The PDK used here is ASAP7 with modified .lib files: the timing, capacitance and power values were changed, while the .lef, .gds and wire RC files are unchanged. All results below are for the modified .lib, and differ from what the original PDK gives.

--- config.mk ---
export PLATFORM = asap7
export DESIGN_NAME = icache_flat
export DESIGN_NICKNAME = d
export VERILOG_FILES = /design/src/rtl/icache_if.sv /design/src/rtl/icache.sv /design/src/flat_wrapper.sv
export SDC_FILE = /design/constraint.sdc
export NUM_CORES = 2
export LEC_CHECK = 0
export ABC_AREA = 0
export BC_NLDM_LIB_FILES = /design/modified/asap7sc7p5t_AO_RVT_FF_nldm_211120.lib /design/modified/asap7sc7p5t_INVBUF_RVT_FF_nldm_220122.lib /design/modified/asap7sc7p5t_OA_RVT_FF_nldm_211120.lib /design/modified/asap7sc7p5t_SIMPLE_RVT_FF_nldm_211120.lib /design/modified/asap7sc7p5t_SEQ_RVT_FF_nldm_220123.lib
export BUFFER_PORTS_ARGS = -buffer_cell BUFx2_ASAP7_75t_R
export CAP_MARGIN = 20
export CORE_MARGIN = 1.5
export CORE_UTILIZATION = 38
export CORNER = BC
export CTS_CLUSTER_DIAMETER = 15
export CTS_CLUSTER_SIZE = 25
export DETAILED_ROUTE_END_ITERATION = 6
export PLACE_DENSITY = 0.64
export SYNTH_ARGS = -nofsm -noshare
export SYNTH_HDL_FRONTEND = slang
export SYNTH_SLANG_ARGS = --single-unit
--- constraint.sdc ---
# times in ps, capacitances in fF
create_clock -name clk -period 440 [get_ports clk]
set_clock_uncertainty 5 [all_clocks]
set_input_delay 44 -clock clk [delete_from_list [all_inputs] [get_ports clk]]
set_output_delay 44 -clock clk [all_outputs]
set_load 0.5 [all_outputs]
--- src/rtl/icache_if.sv ---
// CPU fetch port and backend read port of the instruction cache.
// The slave view belongs to the cache; the master view belongs to the CPU and backend side.
interface icache_if;
  logic [24:0] cpu_addr;
  logic        cpu_enable;
  logic        cpu_valid;
  logic [31:0] cpu_result;
  logic        inval;
  logic [24:0] mem_addr;
  logic        mem_enable;
  logic        mem_valid;
  logic [31:0] mem_result;

  modport slave (
    input  cpu_addr, cpu_enable, inval, mem_valid, mem_result,
    output cpu_valid, cpu_result, mem_addr, mem_enable
  );

  modport master (
    output cpu_addr, cpu_enable, inval, mem_valid, mem_result,
    input  cpu_valid, cpu_result, mem_addr, mem_enable
  );
endinterface

--- src/rtl/icache.sv ---
// Direct-mapped instruction cache with whole-line refill from a word-wide backend.
// Only a line that has been completely refilled is ever marked valid.
module icache #(
  parameter int unsigned LINES = 16,
  parameter int unsigned WORDS = 4
) (
  input  logic    clk,
  input  logic    rst,
  icache_if.slave bus
);
  localparam int unsigned OFF_W = $clog2(WORDS);
  localparam int unsigned IDX_W = $clog2(LINES);
  localparam int unsigned TAG_W = 25 - 2 - OFF_W - IDX_W;

  typedef enum logic [1:0] {S_IDLE, S_LOOKUP, S_REFILL} state_t;

  state_t             r_state;
  logic [24:0]        r_addr;
  logic [LINES-1:0]   r_valid;
  logic [TAG_W-1:0]   r_tag  [LINES];
  logic [31:0]        r_data [LINES*WORDS];
  logic [OFF_W-1:0]   r_cnt;
  logic               r_inval_pend;
  logic               r_cpu_valid;
  logic [31:0]        r_cpu_result;
  logic               r_mem_enable;
  logic [24:0]        r_mem_addr;

  logic [IDX_W-1:0]   w_idx;
  logic [OFF_W-1:0]   w_off;
  logic [TAG_W-1:0]   w_tag;
  logic               w_hit;
  logic               w_last;
  logic               w_store;

  assign w_off   = r_addr[2 +: OFF_W];
  assign w_idx   = r_addr[2 + OFF_W +: IDX_W];
  assign w_tag   = r_addr[2 + OFF_W + IDX_W +: TAG_W];
  assign w_hit   = r_valid[w_idx] && (r_tag[w_idx] == w_tag);
  assign w_last  = (r_cnt == OFF_W'(WORDS - 1));
  assign w_store = (r_state == S_REFILL) && r_mem_enable && bus.mem_valid && !rst;

  // Tag and data arrays carry no reset; the valid bits alone guard them.
  always_ff @(posedge clk) begin
    if (w_store) begin
      r_data[{w_idx, r_cnt}] <= bus.mem_result;
      if (w_last) r_tag[w_idx] <= w_tag;
    end
  end

  always_ff @(posedge clk) begin
    if (rst) begin
      r_state      <= S_IDLE;
      r_addr       <= '0;
      r_valid      <= '0;
      r_cnt        <= '0;
      r_inval_pend <= 1'b0;
      r_cpu_valid  <= 1'b0;
      r_cpu_result <= '0;
      r_mem_enable <= 1'b0;
      r_mem_addr   <= '0;
    end else begin
      r_cpu_valid <= 1'b0;
      case (r_state)
        S_IDLE: begin
          if (bus.inval) r_valid <= '0;
          if (bus.cpu_enable) begin
            r_addr  <= bus.cpu_addr & ~25'h3;
            r_state <= S_LOOKUP;
          end
        end
        S_LOOKUP: begin
          if (w_hit) begin
            r_cpu_valid  <= 1'b1;
            r_cpu_result <= r_data[{w_idx, w_off}];
            r_state      <= S_IDLE;
            // Deferred invalidate lands as we return to IDLE.
            if (bus.inval || r_inval_pend) r_valid <= '0;
            r_inval_pend <= 1'b0;
          end else begin
            r_valid[w_idx] <= 1'b0;
            r_cnt          <= '0;
            r_state        <= S_REFILL;
            if (bus.inval) r_inval_pend <= 1'b1;
          end
        end
        S_REFILL: begin
          if (bus.inval) r_inval_pend <= 1'b1;
          if (r_mem_enable) begin
            if (bus.mem_valid) begin
              r_mem_enable <= 1'b0;
              r_cnt        <= r_cnt + OFF_W'(1);
              if (w_last) begin
                r_valid[w_idx] <= 1'b1;
                r_state        <= S_LOOKUP;
              end
            end
          end else begin
            // Request the next word of the line; r_addr[1:0] is always zero.
            r_mem_enable <= 1'b1;
            r_mem_addr   <= {r_addr[24:OFF_W+2], r_cnt, r_addr[1:0]};
          end
        end
        default: r_state <= S_IDLE;
      endcase
    end
  end

  assign bus.cpu_valid  = r_cpu_valid;
  assign bus.cpu_result = r_cpu_result;
  assign bus.mem_enable = r_mem_enable;
  assign bus.mem_addr   = r_mem_addr;
endmodule
--- src/flat_wrapper.sv ---
// flat-port wrapper written by rule: the top's interface ports become plain ports
module icache_flat 
#(
  parameter int unsigned LINES = 16,
  parameter int unsigned WORDS = 4
)
  (clk, rst, bus_cpu_addr, bus_cpu_enable, bus_inval, bus_mem_valid, bus_mem_result, bus_cpu_valid, bus_cpu_result, bus_mem_addr, bus_mem_enable);
  icache_if bus_i ();
  input  logic clk;
  input  logic rst;
  input wire logic [$bits(bus_i.cpu_addr)-1:0] bus_cpu_addr;
  input wire logic [$bits(bus_i.cpu_enable)-1:0] bus_cpu_enable;
  input wire logic [$bits(bus_i.inval)-1:0] bus_inval;
  input wire logic [$bits(bus_i.mem_valid)-1:0] bus_mem_valid;
  input wire logic [$bits(bus_i.mem_result)-1:0] bus_mem_result;
  output wire logic [$bits(bus_i.cpu_valid)-1:0] bus_cpu_valid;
  output wire logic [$bits(bus_i.cpu_result)-1:0] bus_cpu_result;
  output wire logic [$bits(bus_i.mem_addr)-1:0] bus_mem_addr;
  output wire logic [$bits(bus_i.mem_enable)-1:0] bus_mem_enable;
  assign bus_i.cpu_addr = bus_cpu_addr;
  assign bus_i.cpu_enable = bus_cpu_enable;
  assign bus_i.inval = bus_inval;
  assign bus_i.mem_valid = bus_mem_valid;
  assign bus_i.mem_result = bus_mem_result;
  assign bus_cpu_valid = bus_i.cpu_valid;
  assign bus_cpu_result = bus_i.cpu_result;
  assign bus_mem_addr = bus_i.mem_addr;
  assign bus_mem_enable = bus_i.mem_enable;
  icache #(.LINES(LINES), .WORDS(WORDS)) u_core (.clk(clk), .rst(rst), .bus(bus_i));
endmodule
--- asap7_excerpts/config.mk ---
# Excerpt of asap7/config.mk
# The design's config.mk overrides what is set with ?=.
export DONT_USE_CELLS          = *x1p*_ASAP7* *xp*_ASAP7*
export DONT_USE_CELLS          += SDF* ICG*
export IO_PLACER_H             ?= M4
export IO_PLACER_V             ?= M5
export PLACE_DENSITY ?= 0.60
export MIN_ROUTING_LAYER       ?= M2
export MIN_CLK_ROUTING_LAYER   ?= M4
export MAX_ROUTING_LAYER       ?= M7
--- asap7_excerpts/tech.lef ---
# Excerpt of asap7/lef/asap7_tech_1x_201209.lef
LAYER M1
  TYPE ROUTING ;
  DIRECTION VERTICAL ;
  PITCH 0.036 ;
  WIDTH 0.018 ;
END M1
LAYER M2
  TYPE ROUTING ;
  DIRECTION HORIZONTAL ;
  WIDTH 0.018 ;
  PITCH 0.045 0.036 ;
END M2
LAYER M3
  TYPE ROUTING ;
  DIRECTION VERTICAL ;
  PITCH 0.036 ;
  WIDTH 0.018 ;
END M3
LAYER M4
  TYPE ROUTING ;
  DIRECTION HORIZONTAL ;
  PITCH 0.048 ;
  WIDTH 0.024 ;
END M4
LAYER M5
  TYPE ROUTING ;
  DIRECTION VERTICAL ;
  PITCH 0.048 ;
  WIDTH 0.024 ;
END M5
LAYER M6
  TYPE ROUTING ;
  DIRECTION HORIZONTAL ;
  PITCH 0.064 ;
  WIDTH 0.032 ;
END M6
LAYER M7
  TYPE ROUTING ;
  DIRECTION VERTICAL ;
  PITCH 0.064 ;
  WIDTH 0.032 ;
  TYPE ROUTING ;
  DIRECTION VERTICAL ;
END M7
# Excerpt of asap7/lef/asap7sc7p5t_28_R_1x_220121a.lef
SITE asap7sc7p5t
  CLASS CORE ;
  SIZE 0.054 BY 0.270 ;
END asap7sc7p5t
--- asap7_excerpts/setRC.tcl ---
# Excerpt of asap7/setRC.tcl
# kohm/um and fF/um, for estimates until the routed wires are extracted.
set_layer_rc -layer M2 -resistance 4.62311E-02 -capacitance 1.84542E-01
set_layer_rc -layer M3 -resistance 3.63251E-02 -capacitance 1.53955E-01
set_layer_rc -layer M4 -resistance 2.03083E-02 -capacitance 1.89434E-01
set_layer_rc -layer M5 -resistance 1.93005E-02 -capacitance 1.71593E-01
set_layer_rc -layer M6 -resistance 1.18619E-02 -capacitance 1.76146E-01
set_layer_rc -layer M7 -resistance 1.25311E-02 -capacitance 1.47030E-01
set_wire_rc -signal -resistance 3.23151E-02 -capacitance 1.73323E-01
set_wire_rc -clock -resistance 5.13971E-02 -capacitance 1.44549E-01
--- asap7_excerpts/modified/cells.lib ---
/* modified .lib: these are not the original PDK's values */
/* An excerpt, not the whole library; the values are the modified ones that the flow read. Cells:
   for some kinds of gate, the type with the most total area after synthesis. Some cells of the
   worst setup path after synthesis are included. Delay tables are given for some arcs of that path,
   cut to the rows and columns near its slews and loads. Where several tables fit an arc's edges,
   the slowest sets its delay; tables that set no delay on this path are left out. Further tables
   are examples, with their first few index points only. All files have the units and conditions of
   the first. Other cells, attributes and tables are omitted. */
/* /design/modified/asap7sc7p5t_AO_RVT_FF_nldm_211120.lib (modified) */
library (asap7sc7p5t_AO_RVT_FF_nldm_211120) {
  delay_model : table_lookup;
  capacitive_load_unit (1,ff);
  leakage_power_unit : "1pW";
  time_unit : "1ps";
  voltage_unit : "1V";
  nom_voltage : 0.77;
  lu_table_template (delay_template_7x7_x1) {
    variable_1 : input_net_transition;
    variable_2 : total_output_net_capacitance;
  }
  power_lut_template (power_template_7x7_x1) {
    variable_1 : input_transition_time;
    variable_2 : total_output_net_capacitance;
  }
  cell (AO21x1_ASAP7_75t_R) {
    area : 0.08748;
    leakage_power () {
      value : 143.526;
    }
    pin (Y) {
      direction : output;
      function : "(A1 * A2) + (B)";
      max_capacitance : 46.08;
      timing () {
        related_pin : "A1";
        timing_sense : positive_unate;
        timing_type : combinational;
        cell_rise (delay_template_7x7_x1) {
          index_1 ("5, 10, 20");
          index_2 ("0.72, 1.44");
          values ( \
            "7.26024, 8.5996", \
            "7.7772, 9.11875", \
            "8.63312, 9.9992" \
          );
        }
      }
      internal_power () {
        related_pin : "B";
        when : "(!A1 * !A2)";
        rise_power (power_template_7x7_x1) {
          index_1 ("5, 10, 20");
          index_2 ("0.72, 1.44");
          values ( \
            "0.117089, 0.122598", \
            "0.111467, 0.116", \
            "0.108175, 0.112284" \
          );
        }
      }
    }
    pin (A1) {
      direction : input;
      capacitance : 0.638608;
    }
    pin (A2) {
      direction : input;
      capacitance : 0.653198;
    }
    pin (B) {
      direction : input;
      capacitance : 0.653497;
    }
  }
}
/* /design/modified/asap7sc7p5t_INVBUF_RVT_FF_nldm_220122.lib (modified) */
library (asap7sc7p5t_INVBUF_RVT_FF_nldm_211120) {
  lu_table_template (delay_template_7x7_x1) {
    variable_1 : input_net_transition;
    variable_2 : total_output_net_capacitance;
  }
  cell (BUFx2_ASAP7_75t_R) {
    area : 0.0729;
    leakage_power () {
      value : 142.645;
    }
    pin (Y) {
      direction : output;
      function : "A";
      max_capacitance : 92.16;
      timing () {
        related_pin : "A";
        timing_sense : positive_unate;
        timing_type : combinational;
        cell_fall (delay_template_7x7_x1) {
          index_1 ("10, 20");
          index_2 ("1.44, 2.88, 5.76");
          values ( \
            "8.56881, 9.82971, 11.9878", \
            "10.3504, 11.6163, 13.7759" \
          );
        }
      }
    }
    pin (A) {
      direction : input;
      capacitance : 0.628976;
    }
  }
  cell (INVx1_ASAP7_75t_R) {
    area : 0.04374;
    leakage_power () {
      value : 38.8133;
    }
    pin (Y) {
      direction : output;
      function : "!A";
      max_capacitance : 46.08;
      timing () {
        related_pin : "A";
        timing_sense : negative_unate;
        timing_type : combinational;
        cell_fall (delay_template_7x7_x1) {
          index_1 ("10, 20, 40");
          index_2 ("0.72, 1.44, 2.88");
          values ( \
            "3.48715, 4.68266, 6.70812", \
            "4.39043, 5.99452, 8.47175", \
            "5.5171, 7.67985, 11.0296" \
          );
        }
      }
    }
    pin (A) {
      direction : input;
      capacitance : 0.533298;
    }
  }
}
/* /design/modified/asap7sc7p5t_OA_RVT_FF_nldm_211120.lib (modified) */
library (asap7sc7p5t_OA_RVT_FF_nldm_211120) {
  lu_table_template (delay_template_7x7_x1) {
    variable_1 : input_net_transition;
    variable_2 : total_output_net_capacitance;
  }
  cell (OA211x2_ASAP7_75t_R) {
    area : 0.11664;
    leakage_power () {
      value : 139.535;
    }
    pin (Y) {
      direction : output;
      function : "(A1 * B * C) + (A2 * B * C)";
      max_capacitance : 92.16;
      timing () {
        related_pin : "B";
        timing_sense : positive_unate;
        timing_type : combinational;
        when : "(A1 * A2 * C)";
        cell_fall (delay_template_7x7_x1) {
          index_1 ("5, 10, 20");
          index_2 ("1.44, 2.88");
          values ( \
            "25.0595, 27.8808", \
            "26.6114, 29.4295", \
            "29.6766, 32.4987" \
          );
        }
      }
    }
    pin (A1) {
      direction : input;
      capacitance : 0.400463;
    }
    pin (A2) {
      direction : input;
      capacitance : 0.42211;
    }
    pin (B) {
      direction : input;
      capacitance : 0.323393;
    }
    pin (C) {
      direction : input;
      capacitance : 0.330973;
    }
  }
}
/* /design/modified/asap7sc7p5t_SIMPLE_RVT_FF_nldm_211120.lib (modified) */
library (asap7sc7p5t_SIMPLE_RVT_FF_nldm_250407) {
  lu_table_template (delay_template_7x7) {
    variable_1 : input_net_transition;
    variable_2 : total_output_net_capacitance;
  }
  power_lut_template (power_template_7x7) {
    variable_1 : input_transition_time;
    variable_2 : total_output_net_capacitance;
  }
  cell (AND2x2_ASAP7_75t_R) {
    area : 0.08748;
    cell_leakage_power : 180.951;
    leakage_power () {
      value : 180.951;
    }
    pin (Y) {
      direction : output;
      function : "(A * B)";
      max_capacitance : 92.16;
      timing () {
        related_pin : "A";
        timing_sense : positive_unate;
        timing_type : combinational;
        cell_rise (delay_template_7x7) {
          index_1 ("5, 10");
          index_2 ("1.44, 2.88");
          values ( \
            "9.38227, 10.9888", \
            "10.0085, 11.6135" \
          );
        }
      }
    }
    pin (A) {
      direction : input;
      capacitance : 0.616424;
    }
    pin (B) {
      direction : input;
      capacitance : 0.628942;
    }
  }
  cell (NAND2x1_ASAP7_75t_R) {
    area : 0.08748;
    cell_leakage_power : 94.9296;
    leakage_power () {
      value : 94.9296;
    }
    pin (Y) {
      direction : output;
      function : "(!A) + (!B)";
      max_capacitance : 46.08;
      internal_power () {
        related_pin : "B";
        rise_power (power_template_7x7) {
          index_1 ("5, 10");
          index_2 ("0.72, 1.44");
          values ( \
            "0.295251, 0.322805", \
            "0.269286, 0.293192" \
          );
        }
      }
    }
    pin (A) {
      direction : input;
      capacitance : 0.809235;
    }
    pin (B) {
      direction : input;
      capacitance : 0.810412;
    }
  }
  cell (NAND3x1_ASAP7_75t_R) {
    area : 0.16038;
    pin (Y) {
      direction : output;
      function : "(!A) + (!B) + (!C)";
      max_capacitance : 46.08;
      timing () {
        related_pin : "C";
        timing_sense : negative_unate;
        timing_type : combinational;
        cell_rise (delay_template_7x7) {
          index_1 ("10, 20");
          index_2 ("0.72, 1.44");
          values ( \
            "10.1267, 11.7924", \
            "12.8647, 14.5657" \
          );
        }
      }
    }
    pin (A) {
      direction : input;
      capacitance : 1.06551;
    }
    pin (B) {
      direction : input;
      capacitance : 1.03647;
    }
    pin (C) {
      direction : input;
      capacitance : 1.00006;
    }
  }
  cell (NOR2x1_ASAP7_75t_R) {
    area : 0.08748;
    cell_leakage_power : 80.2776;
    leakage_power () {
      value : 80.2776;
    }
    pin (Y) {
      direction : output;
      function : "(!A * !B)";
      max_capacitance : 46.08;
      timing () {
        related_pin : "A";
        timing_sense : negative_unate;
        timing_type : combinational;
        cell_rise (delay_template_7x7) {
          index_1 ("5, 10");
          index_2 ("0.72, 1.44, 2.88");
          values ( \
            "4.53052, 5.7919, 8.25898", \
            "5.3443, 6.64594, 9.12536" \
          );
        }
      }
    }
    pin (A) {
      direction : input;
      capacitance : 1.01318;
    }
    pin (B) {
      direction : input;
      capacitance : 1.0269;
    }
  }
  cell (OR3x1_ASAP7_75t_R) {
    area : 0.08748;
    cell_leakage_power : 164.543;
    leakage_power () {
      value : 164.543;
    }
    pin (Y) {
      direction : output;
      function : "(A) + (B) + (C)";
      max_capacitance : 46.08;
    }
    pin (A) {
      direction : input;
      capacitance : 0.627547;
    }
    pin (B) {
      direction : input;
      capacitance : 0.58866;
    }
    pin (C) {
      direction : input;
      capacitance : 0.620417;
    }
  }
  cell (OR3x2_ASAP7_75t_R) {
    area : 0.10206;
    pin (Y) {
      direction : output;
      function : "(A) + (B) + (C)";
      max_capacitance : 92.16;
      timing () {
        related_pin : "C";
        timing_sense : positive_unate;
        timing_type : combinational;
        cell_fall (delay_template_7x7) {
          index_1 ("5, 10, 20");
          index_2 ("2.88, 5.76");
          values ( \
            "18.3258, 21.4854", \
            "18.9223, 22.081", \
            "20.0582, 23.2216" \
          );
        }
      }
    }
    pin (A) {
      direction : input;
      capacitance : 0.628388;
    }
    pin (B) {
      direction : input;
      capacitance : 0.588609;
    }
    pin (C) {
      direction : input;
      capacitance : 0.617672;
    }
  }
  cell (TIELOx1_ASAP7_75t_R) {
    area : 0.04374;
    cell_leakage_power : 1.68596;
    leakage_power () {
      value : 1.68596;
    }
    pin (L) {
      direction : output;
      function : "0";
    }
  }
  cell (XNOR2x2_ASAP7_75t_R) {
    area : 0.16038;
    cell_leakage_power : 171.345;
    leakage_power () {
      value : 171.345;
    }
    pin (Y) {
      direction : output;
      function : "(A * B) + (!A * !B)";
      max_capacitance : 92.16;
      timing () {
        related_pin : "A";
        timing_sense : non_unate;
        timing_type : combinational;
        cell_rise (delay_template_7x7) {
          index_1 ("5, 10, 20");
          index_2 ("1.44, 2.88");
          values ( \
            "20.5279, 22.7727", \
            "21.6718, 23.9219", \
            "23.6738, 25.921" \
          );
        }
      }
    }
    pin (A) {
      direction : input;
      capacitance : 1.20129;
    }
    pin (B) {
      direction : input;
      capacitance : 1.12592;
    }
  }
}
/* /design/modified/asap7sc7p5t_SEQ_RVT_FF_nldm_220123.lib (modified) */
library (asap7sc7p5t_SEQ_RVT_FF_nldm_220123) {
  lu_table_template (delay_template_7x7) {
    variable_1 : input_net_transition;
    variable_2 : total_output_net_capacitance;
  }
  power_lut_template (passive_power_template_7x1) {
    variable_1 : input_transition_time;
  }
  cell (DFFHQNx1_ASAP7_75t_R) {
    area : 0.2916;
    leakage_power () {
      value : 283.312;
    }
    pin (QN) {
      direction : output;
      function : "IQN";
      max_capacitance : 46.08;
      timing () {
        related_pin : "CLK";
        timing_sense : non_unate;
        timing_type : rising_edge;
        cell_rise (delay_template_7x7) {
          index_1 ("5, 10");
          index_2 ("1.44, 2.88, 5.76, 11.52");
          values ( \
            "29.2981, 33.601, 40.8031, 53.4102", \
            "30.5092, 34.817, 42.0353, 54.6528" \
          );
        }
      }
    }
    pin (CLK) {
      direction : input;
      capacitance : 0.443708;
      internal_power () {
        when : "(!D * !QN)";
        fall_power (passive_power_template_7x1) {
          index_1 ("5, 10");
          values ( \
            "0.664244, 0.658882" \
          );
        }
      }
    }
    pin (D) {
      direction : input;
      capacitance : 0.528147;
    }
    ff (IQN,IQNN) {
      clocked_on : "CLK";
      next_state : "!D";
    }
  }
}
# results with the modified .lib
Cells and area after synthesis, for the excerpt's cell types
{"lib_cell": "DFFHQNx1", "count": 2425, "area_um2": 707.130}
{"lib_cell": "AO21x1", "count": 1847, "area_um2": 161.576}
{"lib_cell": "NAND2x1", "count": 1671, "area_um2": 146.179}
{"lib_cell": "OA211x2", "count": 1096, "area_um2": 127.837}
{"lib_cell": "BUFx2", "count": 1344, "area_um2": 97.978}
{"lib_cell": "AND2x2", "count": 810, "area_um2": 70.859}
{"lib_cell": "NOR2x1", "count": 798, "area_um2": 69.809}
{"lib_cell": "INVx1", "count": 1100, "area_um2": 48.114}
{"lib_cell": "OR3x1", "count": 371, "area_um2": 32.455}
{"lib_cell": "NAND3x1", "count": 2, "area_um2": 0.321}
{"lib_cell": "XNOR2x2", "count": 1, "area_um2": 0.160}
{"lib_cell": "OR3x2", "count": 1, "area_um2": 0.102}
{"lib_cell": "TIELOx1", "count": 1, "area_um2": 0.044}
{"lib_cell": "types not in the excerpt (23)", "count": 1759, "area_um2": 180.092}
{"lib_cell": "total", "count": 13226, "area_um2": 1642.656}

Cell delays on the worst setup path before layout
No wires, ideal clock.
{"block": "synth_path_start", "kind": "reg-to-reg", "launch_clock_arrival_ps": 0.0}
{"lib_cell": "DFFHQNx1", "pins": "CLK to QN", "edge_in_out": "rise to rise", "in_slew_ps": 0.0, "output_load_fF": 4.66, "cell_delay_ps": 36.8}
{"lib_cell": "INVx1", "pins": "A to Y", "edge_in_out": "rise to fall", "in_slew_ps": 28.3, "output_load_fF": 2.52, "cell_delay_ps": 8.8}
{"lib_cell": "BUFx2", "pins": "A to Y", "edge_in_out": "fall to fall", "in_slew_ps": 11.0, "output_load_fF": 3.18, "cell_delay_ps": 10.2}
{"lib_cell": "OA211x2", "pins": "B to Y", "edge_in_out": "fall to fall", "in_slew_ps": 6.4, "output_load_fF": 0.43, "cell_delay_ps": 23.5}
{"lib_cell": "OA33x2", "pins": "A1 to Y", "edge_in_out": "fall to fall", "in_slew_ps": 8.5, "output_load_fF": 1.62, "cell_delay_ps": 29.9}
{"lib_cell": "NAND3x1", "pins": "C to Y", "edge_in_out": "fall to rise", "in_slew_ps": 12.3, "output_load_fF": 1.02, "cell_delay_ps": 11.4}
{"lib_cell": "OAI21x1", "pins": "B to Y", "edge_in_out": "rise to fall", "in_slew_ps": 13.6, "output_load_fF": 0.54, "cell_delay_ps": 7.9}
{"lib_cell": "OR5x1", "pins": "A to Y", "edge_in_out": "fall to fall", "in_slew_ps": 8.9, "output_load_fF": 0.59, "cell_delay_ps": 16.8}
{"lib_cell": "OR4x1", "pins": "C to Y", "edge_in_out": "fall to fall", "in_slew_ps": 7.1, "output_load_fF": 2.12, "cell_delay_ps": 20.4}
{"lib_cell": "OR3x2", "pins": "C to Y", "edge_in_out": "fall to fall", "in_slew_ps": 11.4, "output_load_fF": 5.20, "cell_delay_ps": 21.6}
{"lib_cell": "BUFx3", "pins": "A to Y", "edge_in_out": "fall to fall", "in_slew_ps": 13.2, "output_load_fF": 6.19, "cell_delay_ps": 11.1}
{"lib_cell": "OR4x1", "pins": "A to Y", "edge_in_out": "fall to fall", "in_slew_ps": 7.7, "output_load_fF": 0.32, "cell_delay_ps": 13.8}
{"lib_cell": "OA211x2", "pins": "B to Y", "edge_in_out": "fall to fall", "in_slew_ps": 5.2, "output_load_fF": 0.76, "cell_delay_ps": 23.8}
{"lib_cell": "BUFx3", "pins": "A to Y", "edge_in_out": "fall to fall", "in_slew_ps": 9.3, "output_load_fF": 0.53, "cell_delay_ps": 7.2}
{"block": "synth_capture", "arrival_time_ps": 243.3, "required_time_ps": 432.4, "path_slack_ps": 189.0}

# results with the modified .lib
==> results.py <==
metrics = {
    "clocking": {
        "clk_latency_ps": 68,
        "htreeDepth": 3,
        "cts-root-buf": "BUFx16f",
        "tritoncts.num_buffers": 113,
        "cts.sinks": 2425,
        "clk_path_buf_depth": 4,
        "post_cts_resize_count": 0,
        "cts_tree": "done",
        "clkTransAtPathRegs_ps": 12,
    },
    "floorplan": {
        "core_area_mm2": 0.004312,
        "design.die.area_mm2": 0.004726,
        "io_pins": 121,
        "die_h_um": 68.75,
        "initial_core_util": 0.3810,
        "die_x_um": 68.75,
        "core.rowCount": 243,
    },
    "route": {
        "dr.pass1.iters": 4,
        "ant_nets": 0,
        "drt_iter0_drc": 2931,
        "wl_m2_um": 17690,
        "routedWlPerCell_um": 3.539,
        "wl_m3_um": 22340,
        "wl_m4_um": 6017,
        "drc_errors": 0,
        "vias_per_cell": 8.806,
        "vias": 117828,
        "drt_wl_total_um": 47350,
        "top_layer": "M7",
    },
    "final_layout": {
        "fin_nets": 12692,
        "antenna_cells": 0,
        "final_common_cell": "DFFHQNx1",
        "syn2layout_area_growth_pct": 1.865,
        "drive_gt1_frac": 0.2806,
        "post_layout_nonfiller_instances": 13380,
        "most-common-layout-cells": "DFFHQNx1 (2420), AO21x1 (1847), NAND2x1 (1666)",
    },
    "synthesis": {
        "avgSynthCellArea_um2": 0.1242,
        "yosys_register_bits": 2425,
        "syn-instance-count": 13226,
        "synth.top_cell.area_share": 0.4305,
        "synth_top_cell_by_area": "DFFHQNx1",
        "synth.distinct_cells": 36,
        "seq_area_frac_synth": 0.4305,
        "yosysWarnings": 1,
        "async_reset_ff_frac": 0,
        "synthFlopType": "DFFHQNx1",
        "synth_area_leaders": "DFFHQNx1 (43%), AO21x1 (9.8%), NAND2x1 (8.9%)",
        "syn_area_mm2": 0.001643,
    },
    "timing": {
        "slew_viol_final": 0,
        "fmax_mhz": 2515,
        "max_slew_margin": 0.04664,
        "worstMarginPinSlew_ps": 305.1,
        "setup_viol": 0,
        "min_period_over_period": 0.9037,
        "hold_viol_final": 0,
        "final.setup.tns_ps": 0,
        "fin_crit_ps": 397.6,
        "rsz0062_at_grt": "false",
    },
    "critical_path": {
        "reg2reg_slack_ps": 42,
        "critical_path_class": "reg2reg",
        "endpoint_kind": "flop",
        "worstPathRequired_ps": 489,
        "arrival_ps": 447,
        "worstPathMaxFanout": 82,
        "start_kind": "flop",
    },
    "placement": {
        "gp_congestion": 0.5946,
        "hpwlAfterDp_um": 28200,
        "port-buffer-count": 116,
        "placedCellCount": 13013,
    },
    "job": {
        "drv_cap": 0,
    },
    "power": {
        "p_leak_uw": 2.029,
        "ir_worst_vdd_uv": 4990,
        "power_density_mw_per_mm2": 9525,
    },
    "global_routing": {
        "grt_max_degree": 113,
        "grt_overflow_total": 0,
        "grt_pass1_wl_um": 65340,
        "grt_pass1_vias": 96109,
        "grt_use_total": 0.1150,
    },
    "min_path": {
        "hold_class": "in2reg",
    },
    "run_status": {
        "outcome": "finished clean",
    },
}
-- timing repair --
item	CTS	global route
setup buffers	0	0
hold endpoints to repair	339	8
hold buffers	230	1
setup endpoints to repair	0	0
-- synthesized netlist by cell type, types with 2 or more instances --
cell	number
AND2x2	810
AND3x1	453
AND4x1	19
AO21x1	1847
AO221x1	12
AO222x2	3
AO22x1	14
AO32x1	46
AO33x2	7
AOI211x1	5
AOI21x1	161
AOI221x1	6
AOI22x1	22
BUFx2	1344
BUFx3	13
BUFx4f	3
BUFx6f	4
DFFHQNx1	2425
INVx1	1100
NAND2x1	1671
NAND3x1	2
NOR2x1	798
NOR3x1	2
OA211x2	1096
OA21x2	751
OA33x2	6
OAI21x1	92
OR2x2	83
OR3x1	371
OR4x1	40
OR5x1	15
-- report_power, final --
part           switching [µW]  internal (µW)  total [µW]
clock                    2680           2740        5420
combinational            1440           1270        2710
sequential                102           7700        7810
-- cell families (layout without fill, tap and decap cells) --
logic type                count (synthesis)  after routing  share of synthesized area
xor gates and xnor gates                  1              1                 0.00009763
other                                     1              2                 0.00002663
buffers and inverters                  2465           1887                    0.09023
AOI/OAI and AO/OA                      4069           4069                     0.2511
and+or+nand+nor                        4265           4265                     0.2281
DFF                                    2425           2425                     0.4305
-- path summary, 6_finish.rpt --
path                           start                   endpoint  cells after the start
setup / recovery                flop  u_core.bus.cpu_result[16]                     11
hold / removal    bus_mem_result[31]      u_core.r_data[53][31]                      3
setup reg to reg                flop  u_core.bus.cpu_result[16]                     11
hold reg to reg   u_core.r_tag[1][9]         u_core.r_tag[1][9]                      1
-- flip-flops by register name, indices dropped and copies added (netlist names), named ones only --
signal	flops
u_core.bus.cpu_result	32
u_core.bus.cpu_valid	1
u_core.bus.mem_addr	23
u_core.bus.mem_enable	1
u_core.r_addr	23
u_core.r_cnt	2
u_core.r_data	2048
u_core.r_inval_pend	1
u_core.r_state	2
u_core.r_tag	272
u_core.r_valid	16
-- layout make-up --
type                    count  area (µm²)
well taps                 731       21.32
flip-flops and latches   2425       707.2
multi-input cells        8335       787.8
repair buffers            652       56.47
tie cells                   2     0.08748
fillers                 20327        2638
clock buffers             115       48.96
clock inverters            19       3.149
inverters                1101       48.26
-- metal layers --
| layer | up-vias | track usage |
|---|---|---|
| M7 | - | 0.0009866 |
| M6 | 8 | 0 |
| M5 | 19 | 0.01992 |
| M4 | 711 | 0.02956 |
| M3 | 8259 | 0.2318 |
| M2 | 66422 | 0.2776 |
| M1 | 42409 | - |
-- metrics by stage --
step	area, µm²	power [µW]	hold WS (ps)	utilization	setup WS, ps
2_1_floorplan	1643	10250	19.44	-	189.0
3_3_place_gp	1604	10620	20.45	0.3719	94.37
3_5_place_dp	1604	10620	20.76	0.3719	93.58
4_1_cts	1673	15910	0.03485	0.3879	85.30
5_1_grt	1673	16210	3.175	0.3881	57.13
6_report	1673	15940	11.96	0.3881	42.38
-- critical path, stage by stage (launching register included) --
cell,delay (ps)
DFFHQNx2,56
BUFx6f,16
AND2x2,26
AO21x1,10
AOI221x1,7
AO32x1,15
OAI22x1,9
OR5x1,27
OR4x1,23
OR3x2,42
OR3x1,26
OA211x2,24
Note: power is estimated with default switching activity, not from simulation.
